===== src/rtl/key_conditioner.sv =====
// key_conditioner: synchronises, debounces and edge-detects active-low pushbuttons.
// Each key channel is independent: 2-flop synchroniser, 4-state debounce FSM
// with a stability counter, registered level and single-cycle press/release pulses.
// Ports:
//   CLOCK_50          - system clock, rising edge
//   reset             - asynchronous, active-high reset
//   KEY               - raw asynchronous pushbuttons (0 = pressed)
//   key_pressed       - debounced level, 1 = key held
//   key_press_pulse   - one-cycle pulse on an accepted press
//   key_release_pulse - one-cycle pulse on an accepted release
module key_conditioner #(
  parameter int unsigned NUM_KEYS        = 2,
  parameter int unsigned DEBOUNCE_CYCLES = 500000
) (
  input  logic                CLOCK_50,
  input  logic                reset,
  input  logic [NUM_KEYS-1:0] KEY,
  output logic [NUM_KEYS-1:0] key_pressed,
  output logic [NUM_KEYS-1:0] key_press_pulse,
  output logic [NUM_KEYS-1:0] key_release_pulse
);

  localparam int unsigned CNT_W = $clog2(DEBOUNCE_CYCLES);
  localparam logic [CNT_W-1:0] CNT_LAST = CNT_W'(DEBOUNCE_CYCLES - 1);

  typedef enum logic [1:0] {
    RELEASED    = 2'd0,
    PRESS_CHK   = 2'd1,
    PRESSED     = 2'd2,
    RELEASE_CHK = 2'd3
  } state_t;

  logic [NUM_KEYS-1:0] s1_q, s1_d;
  logic [NUM_KEYS-1:0] s2_q, s2_d;
  state_t              state_q [NUM_KEYS];
  state_t              state_d [NUM_KEYS];
  logic [CNT_W-1:0]    cnt_q   [NUM_KEYS];
  logic [CNT_W-1:0]    cnt_d   [NUM_KEYS];
  logic [NUM_KEYS-1:0] pressed_q, pressed_d;
  logic [NUM_KEYS-1:0] press_pulse_q, press_pulse_d;
  logic [NUM_KEYS-1:0] release_pulse_q, release_pulse_d;

  // Next-state: synchroniser shift plus per-key debounce FSM
  always_comb begin
    s1_d            = KEY;
    s2_d            = s1_q;
    pressed_d       = pressed_q;
    press_pulse_d   = '0;
    release_pulse_d = '0;
    for (int k = 0; k < int'(NUM_KEYS); k++) begin
      state_d[k] = state_q[k];
      cnt_d[k]   = cnt_q[k];
      case (state_q[k])
        RELEASED: begin
          if (!s2_q[k]) begin
            state_d[k] = PRESS_CHK;
            cnt_d[k]   = '0;
          end
        end
        PRESS_CHK: begin
          // Any return to released before the count completes is a bounce
          if (s2_q[k]) begin
            state_d[k] = RELEASED;
          end else if (cnt_q[k] == CNT_LAST) begin
            state_d[k]       = PRESSED;
            pressed_d[k]     = 1'b1;
            press_pulse_d[k] = 1'b1;
          end else begin
            cnt_d[k] = cnt_q[k] + CNT_W'(1);
          end
        end
        PRESSED: begin
          if (s2_q[k]) begin
            state_d[k] = RELEASE_CHK;
            cnt_d[k]   = '0;
          end
        end
        RELEASE_CHK: begin
          if (!s2_q[k]) begin
            state_d[k] = PRESSED;
          end else if (cnt_q[k] == CNT_LAST) begin
            state_d[k]         = RELEASED;
            pressed_d[k]       = 1'b0;
            release_pulse_d[k] = 1'b1;
          end else begin
            cnt_d[k] = cnt_q[k] + CNT_W'(1);
          end
        end
        default: begin
          state_d[k] = RELEASED;
          cnt_d[k]   = '0;
        end
      endcase
    end
  end

  // State registers; synchroniser resets to "released" so no false press
  always_ff @(posedge CLOCK_50 or posedge reset) begin
    if (reset) begin
      s1_q            <= '1;
      s2_q            <= '1;
      pressed_q       <= '0;
      press_pulse_q   <= '0;
      release_pulse_q <= '0;
      for (int k = 0; k < int'(NUM_KEYS); k++) begin
        state_q[k] <= RELEASED;
        cnt_q[k]   <= '0;
      end
    end else begin
      s1_q            <= s1_d;
      s2_q            <= s2_d;
      pressed_q       <= pressed_d;
      press_pulse_q   <= press_pulse_d;
      release_pulse_q <= release_pulse_d;
      for (int k = 0; k < int'(NUM_KEYS); k++) begin
        state_q[k] <= state_d[k];
        cnt_q[k]   <= cnt_d[k];
      end
    end
  end

  assign key_pressed       = pressed_q;
  assign key_press_pulse   = press_pulse_q;
  assign key_release_pulse = release_pulse_q;

endmodule


===== config.mk =====
export PLATFORM = ihp-sg13g2
export DESIGN_NAME = key_conditioner
export DESIGN_NICKNAME = d
export VERILOG_FILES = /design/src/rtl/key_conditioner.sv
export SDC_FILE = /design/constraint.sdc
export NUM_CORES = 1
export LEC_CHECK = 0
export BUFFER_PORTS_ARGS = -buffer_cell sg13g2_buf_4
export CAP_MARGIN = 5
export CORE_ASPECT_RATIO = 0.5
export CORE_MARGIN = 20
export CORE_UTILIZATION = 40
export CTS_CLUSTER_DIAMETER = 120
export CTS_CLUSTER_SIZE = 8
export DETAILED_ROUTE_END_ITERATION = 8
export HOLD_SLACK_MARGIN = 0.03
export SLEW_MARGIN = 15
export SYNTH_ARGS = -nofsm -noshare
export SYNTH_HDL_FRONTEND = slang
export SYNTH_SLANG_ARGS = --single-unit

===== constraint.sdc =====
create_clock -name CLOCK_50 -period 1.8 [get_ports CLOCK_50]
set_input_delay 0.09 -clock CLOCK_50 [delete_from_list [all_inputs] [get_ports CLOCK_50]]
set_output_delay 0.09 -clock CLOCK_50 [all_outputs]
set_load 0.05 [all_outputs]

=== Word level (Yosys, flattened, before mapping) ===
Index checks and enable logic that the tools add are counted.

* Bits in registers: 52
* Input bits: 4
* Word-level logic and storage cells: 92
* Output and inout port bits: 6

* Equality and inequality tests: 24
* Reductions and logical operators: 10
* Muxes and demuxes: 46
* Add/sub/neg operators: 2

{| class="wikitable"
|+ Operator list
! cell !! count
|-
| $mux 19 || 10
|-
| $pmux 19 s4 || 2
|-
| $add 19x1->19 const B || 2
|-
| $eq 19x19->1 const B || 2
|-
| $mux 2 || 12
|-
| $ne 2x2->1 const B || 12
|-
| $mux 1 || 18
|-
| $pmux 2 s4 || 2
|-
| $reduce_and 4->1 || 4
|-
| $ne 3x3->1 const B || 4
|-
| $reduce_and 5->1 || 2
|-
| $eq 2x2->1 const B || 4
|-
| $eq 2x1->1 const B || 2
|-
| $logic_not 2->1 || 2
|-
| $pmux 1 s2 || 2
|-
| $reduce_bool 2->1 || 2
|}

=== Logic depth before layout (Yosys ltp) ===
Gate-level depths: netlist of run 1.

* Word-level depth: 4
* Depth in mapped cells: 6
* Gate-level depth less buffers: 4

=== Least setup slack after synthesis of run 1 ===
OpenSTA, ideal clock, no wires.

* Kind: register to register
* Start point: register cnt_q[20] (netlist name)
* End point: register cnt_q[32] (netlist name)
* Arrival time: 0.987 ns
* Cell stages (with the launch flop): 7
* Library setup time: 0.118 ns
* Path buffers: 2
* Period minus slack after synthesis: 1.105 ns
* Required time: 1.682 ns
* Setup slack: 0.695 ns
* Cell sequence: dfrbpq_1 and4_1 buf_8 and4_1 buf_8 nand4_1 mux2_1

* Longest elaborated chain between the ends: 4
* Elaborated cells between the ends (all ways): 6
* Classes of those cells: 1 x add/sub; 1 x eq/ne; 4 x mux

{| class="wikitable"
|+ RTL lines
! what !! RTL line !! source
|-
| start, declared || 37 || <nowiki>logic [CNT_W-1:0] cnt_q [NUM_KEYS];</nowiki>
|-
| start signal, assigned by index || 117 || <nowiki>cnt_q[k] <= cnt_d[k];</nowiki>
|-
| $add 19x1->19 or $eq 19x19->1 (tied branches) || n/a ||
|-
| $mux 19 * || 64, 81 ||
|-
| $mux 19, on equally long branches || 79, 62 ||
|-
| $pmux 19 s4 * || 53 || <nowiki>case (state_q[k])</nowiki>
|}

Mark *: on every way between the ends. The rest lies on a longest branch, timed or not. The select of a mux whose other input is x is not followed.
A chain may end at the register's enable or synchronous reset.

=== Worst setup path in the final report of run 1 ===
* Start point: register s2_q[0]
* End point: register cnt_q[35] (netlist name)

* Longest elaborated chain between the ends: 2
* Elaborated cells between the ends (all ways): 5
* Classes of those cells: 4 x eq/ne; 1 x reduce/logical

{| class="wikitable"
|+ RTL lines
! what !! RTL line !! source
|-
| start, declared || 34 || <nowiki>logic [NUM_KEYS-1:0] s2_q, s2_d;</nowiki>
|-
| start signal, assigned || 101 || <nowiki>s2_q <= '1;</nowiki>
|-
| start signal, assigned || 111 || <nowiki>s2_q <= s2_d;</nowiki>
|-
| $ne 2x2->1 (no source line) || n/a ||
|-
| $reduce_and 4->1 (no source line) * || n/a ||
|}

Mark *: on every way between the ends. The rest lies on a longest branch, timed or not.

==> results of run 1 <==
[state kept, by name, summed over array words and instances, names as in the netlist]
name,flops
cnt_q,38
state_q,4
key_press_pulse,2
key_pressed,2
key_release_pulse,2
s1_q,2
s2_q,2
[synthesized netlist by cell type, drive strengths merged]
master,count
nand4,15
and3,7
a221oi,1
or2,2
and4,6
a21o,3
or3,5
nor3,6
nand2b,9
nor2,30
xnor2,5
buf,14
mux2,15
or4,6
o21ai,19
nor2b,6
xor2,3
a22oi,3
nand2,17
nand3b,5
nor4,6
and2,20
inv,13
nand3,20
a21oi,13
dfrbpq,52
[logic make-up (layout without fill, tap and decap cells)]
logic type	Yosys count	in the layout	share of synthesized area
buffers and inverters	27	54	0.0449
AOI/OAI and AO/OA	39	39	0.0737
xor gates and xnor gates	8	8	0.0228
muxes	15	15	0.0534
and+or+nand+nor	160	160	0.305
DFF	52	52	0.500
[metal layers]
metal | vias to the layer above | wire length, um
Metal2 | 993 | 4190
Metal3 | 38 | 3180
Metal4 | 0 | 134
Metal5 | - | 0
Metal1 | 1155 | -
[final cells by class]
| cell class | instances | share of cell area |
|---|---|---|
| Sequential cell | 52 | 0.467 |
| Timing Repair Buffer | 28 | 0.0525 |
| Clock inverter | 4 | 0.00399 |
| Inverter | 13 | 0.0130 |
| Clock buffer | 9 | 0.0389 |
| Multi-Input combinational cell | 222 | 0.425 |
[placed cells by master (no fill, tap or decap)]
master	synthesis	final
dfrbpq_1	52	52
nor2_1	30	30
nand3_1	20	20
and2_1	20	20
o21ai_1	19	19
inv_1	13	17
nand2_1	17	17
buf_1	5	17
nand4_1	15	15
mux2_1	15	15
a21oi_1	13	13
nand2b_1	9	9
buf_8	2	9
buf_4	2	9
and3_1	7	7
and4_1	6	6
nor2b_1	6	6
nor3_1	6	6
or4_1	6	6
nand3b_1	5	5
xnor2_1	5	5
or3_1	5	5
nor4_1	4	4
xor2_1	3	3
a21o_1	3	3
a22oi_1	3	3
nor4_2	2	2
or2_1	2	2
dlygate4sd3_1	0	2
a221oi_1	1	1
[report_power, final]
part | internal, mW | total, mW | switching, mW
logic | 0.0373 | 0.0891 | 0.0518
registers | 1.61 | 1.63 | 0.0279
clock network | 0.374 | 0.656 | 0.281
total | 2.02 | 2.38 | 0.361
[path summary, 6_finish.rpt]
check                      startpoint             end
max reg2reg                   s2_q[0]       cnt_q[35]
min in group asynchronous       reset  key_pressed[0]
max in group asynchronous       reset       cnt_q[18]
min reg2reg                   s1_q[1]         s2_q[1]
max                           s2_q[0]       cnt_q[35]
min                           s1_q[1]         s2_q[1]
[metrics by stage]
step	hold slack (ps)	instances	utilization	area, um2	setup slack, ps
after floorplan	141	301	-	5090	592
after global placement	185	313	0.431	5190	419
after detailed placement	189	313	0.431	5190	382
after CTS	199	328	0.453	5460	358
after global routing	202	328	0.453	5460	196
final	195	328	0.453	5460	340
==> results, run 1 <==
- Ranked by total cell area, the synthesized netlist is headed by dfrbpq_1 (50%), mux2_1 (5.3%), nor2_1 (4.3%).
- After floorplanning, the core was divided into 20 placement rows.
- Clock latency on the worst-skew pair, taken at its later pin, is 180 ps.
- Along the worst path, the maximum fanout reaches 8.
- The class of the tightest hold or removal check is reg -> reg.
- In the finished design, the share of the clock period the worst path needs comes to 0.811.
- The well tap count is 0.
- The sequential fraction of the synthesis area is 0.500.
- In this run the deepest clock path goes through 2 buffers.
- The slack of the worst reg-to-reg path is 340 ps.
- The area overhead of the layout relative to synthesis is 7.13%.
- In the global route stage, Metal3 resource usage came out at 0.0695.
- The maximum number of pins on one net before global-route repair is 9.
- The clock period could shrink to 1460 ps.
- The kind of cell with the highest combined delay along the critical path is simple AND/OR/NAND/NOR gates.
- The global routing usage on Metal4 is 0.000574.
- The run finished with clean final reports.
- 10 I/O pins were placed.
- The cell count of the worst reg-to-reg path is 5.
- Clock tree synthesis inserted a total of 9 buffers.
- The worst setup path is captured at a register.
- The count of hold-fix buffers inserted at cts is 2.
- For the final routed database, the setup TNS stands at 0 ps.
- The master cell of the clock root buffer is buf_8.
- The first-pass iteration count of the detailed router is 4.
- The total global routing overflow is 0.
- Across the run, the number of max-cap violations was 0.
- In this run, post-CTS repair resized a total of 0 instances.
- The leakage power total is 439 nW.
- In this run the number of H-tree levels came out at 3.
- The first global-routing pass estimated 12,600 um of wire.
- The count of routing violations after the opening detailed-route iteration is 81.
- The critical path goes through xor2_1 -> nand4_1 -> buf_1 -> or3_1 -> a21oi_1.
- The die height is 120 um.
- After clock tree synthesis, the clock-pin slew on the worst setup and hold paths is 30 ps.
- After filler insertion, the fill cell instance count of the layout stands at 700.
- The number of antenna diodes in the final layout is 0.
- The slowest library cell on the worst path is nand4_1.
- The chip width is 200 um.
- The number of sinks driven by the clock tree is 52.
- STA puts the critical path data required time at 1850 ps.
- STA puts the critical path data arrival time at 1510 ps.
- The number of nets still failing antenna checks after routing is 0.
- The number of antenna violations at the first check in global routing is 0.
- The slew at the pin closest to its max-slew limit is 419 ps.
- The number of failing hold endpoints at the final stage was 0.
- The worst hold path stage count is 0.
- The total via count after detailed routing is 2,186.
- The critical path is of the reg -> reg type.
- The cell taking the most area after synthesis is dfrbpq_1.
- Of the cells placed in the final design, the portion with a size suffix greater than 1 is 0.0610.
- After global routing, the most crowded layer is Metal2.
- The max-fanout violation count came to 0.
- After detailed routing, the number of remaining DRC violations is 0.
- After technology mapping, the gate count stands at 301.
- STA classifies the critical path startpoint as a register.
- The number of buffers and inverters on the critical path is 1.
- The TritonCTS clock tree is done.
- The floorplan step defined a die boundary enclosing 23,900 um2.
- In this run the power density over the cells is 436 nW/um2.
- The combined area of the multi-input logic cells is 2320 um2.
- The worst pin sits at a relative slew slack of 0.833.
- The number of buffers inserted by port buffering is 9.
- The number of pins with negative max-slew slack in the final report came to 0.
- The detailed placer's ending HPWL is 5420 um.
- Registers take 2550 um2.
- The final layout contains 330 nets.
- In the global route stage, Metal2 resource usage came out at 0.115.
- Static timing analysis puts the maximum clock frequency at 685 MHz.
- The area fraction of the dominant cell type after synthesis is 0.500.
- The initial standard-cell utilization of the core is 0.423.
- The total length of routed wires is 7510 um.
- Post-CTS timing repair inserted 0 buffers for setup.
- The worst clock skew on the final layout is 3.09 ps.
- In this design, the stage delay of the slowest critical-path cell is 430 ps.
- The number of nets in the synthesized netlist is 305.
- The detailed-route wire length per cell is 22.9 um.
- The per-cell via count in the routed design is 6.66.
- The unique cell type count in the Yosys netlist is 30.
- Synthesis inferred 52 register bits.
- In this run the standard cell core region covers 12,000 um2.
- The path length in cells of the critical path is 5.
- The mean post-synth cell area is 16.9 um2.
- Setup repair after global routing left no endpoint under its margin.
- The area of the mapped netlist is 5090 um2.
- For this run, the number of Yosys warnings is 1.
- The number of setup violations in the final report is 0.
- Routability-driven placement finished with a final weighted congestion of 0.453.
- The completed layout was analyzed and its total power is 2.38 mW.
- Across the VDD grid, the largest voltage drop is 3.67 mV.
- For this run, the total global-route usage over all layers was measured as 0.0449.
- The via count of the first global-routing pass is 2,137.
(Power assumes the default switching activity.)
==> run 2, diff against run 1 <==
- clock period: 1.8 -> 1.4 ns (I/O delays scaled with it)
==> run 2 against run 1 <==
Against the previous run: final area grew 1.9%; worst hold slack lost 10 ps; sequential power grew 29%; critical path type unchanged; highest routed layer unchanged.
==> results, run 2 (synthesized netlist as in run 1, its figures left out) <==
- The number of antenna violations at the first check in global routing was 0.
- The overall global routing resource usage is 0.0460.
- The share of total power dissipated in the clock network is 0.277.
- The detailed placer's ending HPWL is 5690 um.
- The cell count of the worst reg-to-reg path is 4.
- The fmax is 775 MHz.
- Fill cells in the final layout number 698.
- The tightest hold path in the finished design has a slack of 185 ps.
- Max-cap violations in this run came to 0.
- The first detailed-routing pass ran for 4 iterations.
- The die outline area is 23,900 um2.
- In the final routing, the length of wire on Metal2 measures 4340 um.
- The setup path with the least slack is of type reg -> reg.
- The well tap count is 0.
- The total via count after detailed routing is 2,211.
- After detailed routing, the average wire length per cell comes to 22.6 um.
- In this run, post-CTS repair resized a total of 0 instances.
- The largest register by flop count is cnt_q.
- In the detailed route, the total length drawn on Metal3 is 3280 um.
- The area growth from synthesis to layout is 9.16%.
- The slack of the worst reg-to-reg path is 110 ps.
- 10 I/O pins were placed.
- The clock reaches the later pin of the worst-skew pair after 170 ps.
- The number of failing hold endpoints at the final stage is 0.
- Setup violations remaining at the end of the flow were counted as 0.
- In the finished design, the share of the clock period the worst path needs comes to 0.922.
- The global placement routability congestion is 0.453.
- The endpoint class of the critical path is a register.
- The share of total power dissipated in sequential elements is 0.684.
- Setup repair after global routing left no endpoint under its margin.
- Once layout is complete, the utilization of the core stands at 0.461.
- In the final layout, the registers with the most flip-flops are cnt_q: 38 flops, state_q: 4 flops.
- The first global-routing pass estimated 13,100 um of wire.
- Measured against its own limit, the worst slew margin works out to 0.902.
- The flow ran to the end, and the final reports show no timing, DRC or antenna violations.
- In this run the critical register-to-register path is captured at cnt_q[16].
- The total global routing overflow is 0.
- The number of pins with negative max-slew slack in the final report is 0.
- In this run the top signal layer used is Metal4.
- The number of buffers on the longest clock path is 2.
- The required arrival time at the worst endpoint is 1460 ps.
- The max-fanout violation count was 0.
- The register with the most flip-flops in the layout has 38 of them.
- The area of all placed cells without fillers is 5560 um2.
- After detailed routing, the number of remaining DRC violations is 0.
- The worst clock skew on the final layout is 3.73 ps.
- The total power density per cell area is 553 nW/um2.
- The leakage power total is 434 nW.
- Entering global routing, the biggest net connects 9 pins.
- The initial standard-cell utilization of the core is 0.423.
- Dividing the detail-routed via count by the number of cells gives 6.48.
- The via count of the first global-routing pass is 2,210.
- For the pin with the worst max-slew slack, the measured transition is 246 ps.
- The first routing iteration left 122 violations.
- The standard-cell row count is 20.
- The number of nets still failing antenna checks after routing is 0.
- The standard cell area after detailed placement is 5290 um2.
- The level count of the clock H-tree is 3.
- The startpoint identified for the worst register-to-register timing path is state_q[1].
- The master cell of the clock root buffer is buf_8.
- The final period demand of the worst path is 1290 ps.
- The clock buffer count from CTS is 9.
- Clock-pin slew was measured on the worst setup and hold paths at 30 ps.
- Data arrives at the worst endpoint at 1350 ps.
- The sum of negative setup slack is 0 ps.
- The worst-case IR drop observed on VDD is 8.46 mV.
- The net count of the finished layout is 343.
- The termination of the worst setup path is cnt_q[16].
- The TritonCTS clock tree is done.
- From left edge to right edge, the die measures 200 um.
- The share of layout cells above drive strength 1 is 0.0733.
- The final layout contains routed wiring with a total length of 7700 um.
- The class of the tightest hold or removal check is in -> async.
- In this run the standard cell core region covers 12,000 um2.
- The routed wire length on Metal4 is 81 um.
- Of the total power, the share spent switching nets is 0.154.
- Port buffering added 9 buffers.
- In the layout the commonest cells are dfrbpq_1 (52), nor2_1 (30), buf_1 (25).
- Post-CTS timing repair inserted 0 buffers for setup.
- The most common library cell in the layout ignoring fill and taps is dfrbpq_1.
- The die height is 120 um.
- Of all nets on the critical path, the largest fanout is 8.
- The number of sinks driven by the clock tree is 52.
- The number of antenna diodes in the final layout is 0.
- The kind of start point of the critical path is a register.
- The logic gate share of total power is 0.039.
- The analysis attributes to net switching a power of 474 uW.
- The critical path startpoint is state_q[1].
- The cell internal power dissipation is 2.60 mW.
## run 2: cell count changes in the layout (fill, tap and decap cells not counted), sizes merged
cell,delta
buf,+13
## run 2: what timing repair did
| item | 4_1_cts | 5_1_grt |
|---|---|---|
| setup endpoints to repair | 0 | 0 |
| hold buffers | 2 | 0 |
| hold endpoints to repair | 2 | 0 |
## run 2: per-stage QoR
step                instances  power (mW)  worst slack (ps)
finish                    341        3.07               110
global route              341        3.17              27.7
CTS                       341        3.09               120
detailed placement        326        2.24               133
global placement          326        2.23               171
floorplan                 301        2.19               212
## run 2: area by class of cell
cell class	instances	area, um2	area share
flip-flops and latches	52	2550	0.458
multi-input cells	222	2320	0.417
repair buffers	41	390	0.0702
clock buffers	9	212	0.0382
inverters	13	70.8	0.0127
clock inverters	4	21.8	0.00392
## run 2: worst min path at each step
stage	startpoint	to	slack (ps)	cells past startpoint
after floorplan	KEY[0]	s1_q[0]	120	1
after detailed placement	s1_q[0]	s2_q[0]	180	0
after CTS	reset	cnt_q[24]	190	2
final	reset	cnt_q[24]	180	2
after global placement	s1_q[0]	s2_q[0]	190	0
after global routing	s1_q[0]	s2_q[0]	200	0
## run 2: worst max-delay path, cell delays in order (launching register included)
cell and delay [ps]:
dfrbpq_1 250, xor2_1 260, and4_1 330, nand4_1 170, mux2_1 160
## run 2: power by group through the flow
| stage | sequential, mW | clock [mW] | combinational [mW] |
|---|---|---|---|
| finish | 2.10 | 0.851 | 0.120 |
| global route | 2.10 | 0.931 | 0.134 |
| CTS | 2.10 | 0.873 | 0.122 |
| detailed placement | 2.12 | 0 | 0.117 |
| global placement | 2.11 | 0 | 0.112 |
| floorplan | 2.11 | 0 | 0.0815 |
## run 2: per-layer routing
metal | vias to the layer above | global-route usage
Metal3 | 25 | 0.0743
Metal2 | 999 | 0.115
Metal4 | 0 | 0
Metal1 | 1187 | -
Metal5 | - | 0
==> run 3, diff against run 2 <==
- CORE_UTILIZATION: 40 -> 29
==> run 3 against run 2 <==
Against the previous run: final area shrank 0.36%; clock skew is essentially flat; total power shrank 0.19%; combinational power is essentially flat; utilization shrank 14 points; largest power group unchanged; highest routed layer unchanged.
==> results, run 3 (synthesized netlist as in run 1, its figures left out) <==
- The run finished with clean final reports.
- The well tap count is 0.
- The post-layout instance count excluding filler cells is 339.
- The number of setup violations in the final report is 0.
- The cell count of the worst reg-to-reg path is 6.
- The via count of the first global-routing pass is 2,218.
- The slew at the pin closest to its max-slew limit is 257 ps.
- The finished cells cover 5540 um2.
- The die outline area is 30,400 um2.
- The kind of start point of the critical path is a register.
- In this run the power density over the cells is 554 nW/um2.
- In this run the most critical hold path is launched from s1_q[0].
- For this run, the post-layout net count is 341.
- The slowest stage of the critical path is the and4_1 cell.
- The detailed placer's ending HPWL is 5520 um.
- In this run the number of H-tree levels came out at 3.
- The part of the cycle the worst path needs is 0.903.
- The data arrival time of the critical path is 1310 ps.
- For this run, the total global-route usage over all layers was measured as 0.0351.
- The post-cts gate resize count is 0.
- The standard-cell row count is 24.
- Once detail routing completed, the nets flagged for antenna violations numbered 0.
- The longest clock path from root to sink contains 2 buffers.
- The area overhead of the layout relative to synthesis is 8.76%.
- Counting stages on the worst path, the most repeated cell is buf_1.
- TritonCTS built the clock tree.
- Counting flops per register, the top entry is cnt_q.
- The number of placed instances, taps included, is 324.
- For this design the static power due to leakage is 739 nW.
- The number of antenna violations at the first check in global routing is 0.
- The number of inserted diodes is 0.
- For this run, design rule violations remaining after detail routing come to 0.
- The sum of negative setup slack is 0 ps.
- Of the cells placed in the final design, the portion with a size suffix greater than 1 is 0.0649.
- The floorplan step defined a core boundary enclosing 17,000 um2.
- The register with the most flip-flops in the layout has 38 of them.
- The number of failing hold endpoints at the final stage was 0.
- The die is 134 um tall.
- The clock insertion delay at the later pin of the skew report is 180 ps.
- Once placement finished, the instance area stood at 5270 um2.
- Leaving out fill and tap cells, the most frequent cell in the layout is dfrbpq_1.
- The clock buffer count from CTS is 9.
- The number of pins with negative max-slew slack in the final report is 0.
- Between clock sinks in the finished design, the worst skew comes to 4.12 ps.
- The clock drives 52 sinks.
- Setup slack closes at 135 ps.
- The largest registers in the layout are cnt_q: 38 flops, state_q: 4 flops.
- The master cell of the clock root buffer is buf_8.
- The worst register-to-register path has a setup slack of 140 ps.
- The first detailed-routing pass ran for 4 iterations.
- The first global-routing pass estimated 12,800 um of wire.
- The max-slew headroom at the worst pin is 0.897.
- The library cells used most frequently in the layout, excluding fill and tap cells, are dfrbpq_1 (52), nor2_1 (30), buf_1 (26).
- The worst setup path is captured at a register.
- The tool flagged a number of max-cap violations equal to 0.
- The total via count after detailed routing is 2,184.
- Traced cell by cell, the critical path runs through and4_1 -> nand4_1 -> buf_1 -> buf_1 -> or3_1 -> a21oi_1.
- The max-fanout violation count is 0.
- The startpoint identified for the worst register-to-register timing path is cnt_q[20].
- The worst hold path stage count is 0.
- For this configuration, the core starts out at a cell density of 0.300.
- The critical path's largest stage delay is 260 ps.
- For the worst setup path, the data required time is 1450 ps.
- The total overflow left after global routing is 0.
- The number of buffers inserted by port buffering is 9.
- The count of routing violations after the opening detailed-route iteration is 89.
- The global placement routability congestion is 0.453.
- Setup repair after global routing left no endpoint under its margin.
- The fmax is 791 MHz.
- By startpoint and endpoint, the worst setup path is classified as reg -> reg.
- The worst hold path belongs to the class reg -> reg.
- The top-level I/O count is 10.
- Counting I/O delays and the setup requirement, the final critical path takes 1260 ps.
- Of all nets on the critical path, the largest fanout is 7.
- The terminating pin of the worst hold path is s2_q[0].
- The clock edge transition at the registers on the reported setup and hold paths is 30 ps.
- The detailed-route wire length per cell is 22.3 um.
- The chip width is 227 um.
- At the placement stage, the worst setup path has a slack of 150 ps.
- Entering global routing, the biggest net connects 9 pins.
- For this block, the routed nets add up to 7550 um of wire.
- The per-cell via count in the routed design is 6.44.
- The highest ir drop seen on vdd is 8.38 mV.
- The end of the worst register-to-register path is cnt_q[37].
-- run 3: changes by cell type in the layout (fill, tap and decap cells not counted), sizes merged --
cell  before  now
buf       48   46
-- run 3: power breakdown --
part	internal (mW)	switching (mW)	total (mW)
sequential	2.06	0.0325	2.10
clock	0.482	0.367	0.850
combinational	0.0515	0.0685	0.120
-- run 3: how the worst max path moves through the flow --
| stage | from | to | slack, ps | cells after the start |
|---|---|---|---|---|
| 2_1_floorplan | reset | cnt_q[0] | 210 | 1 |
| 3_3_place_gp | cnt_q[20] | cnt_q[36] | 190 | 6 |
| 3_5_place_dp | cnt_q[21] | cnt_q[36] | 150 | 6 |
| 4_1_cts | cnt_q[20] | cnt_q[35] | 140 | 6 |
| 5_1_grt | cnt_q[20] | cnt_q[37] | 30 | 6 |
| 6_report | cnt_q[20] | cnt_q[37] | 140 | 6 |
-- run 3: worst max-delay path, delay by kind of cell, from the launching register on --
family,cells,cell delay [ps]
flip-flops,1,240
AND/OR/NAND/NOR,3,540
AO/OA/AOI/OAI,1,80
buffers and inverters,2,280
-- run 3: layout make-up --
cell class                      count  area [um2]
Timing Repair Buffer               39         370
Multi-Input combinational cell    222        2320
Inverter                           13        70.8
Clock inverter                      4        21.8
Fill cell                        1105       11400
Sequential cell                    52        2550
Clock buffer                        9         212
-- run 3: metal layers --
layer,part of all wire,GRT usage,vias up,wire [um]
Metal5,0,0,-,0
Metal4,0.0090,0,0,68
Metal3,0.44,0.0554,23,3350
Metal2,0.55,0.0894,981,4130
Metal1,-,-,1180,-
-- run 3: through the flow --
step                utilization  hold WS, ps  total power [mW]
CTS                       0.326          193              3.09
global placement          0.310          185              2.23
global route              0.326          199              3.15
finish                    0.326          192              3.07
detailed placement        0.310          184              2.23
floorplan                     -          121              2.19
-- run 3: repair_timing --
action	in CTS	in global routing
setup buffers	0	0
endpoints found under the hold margin	2	0
hold buffers	2	0
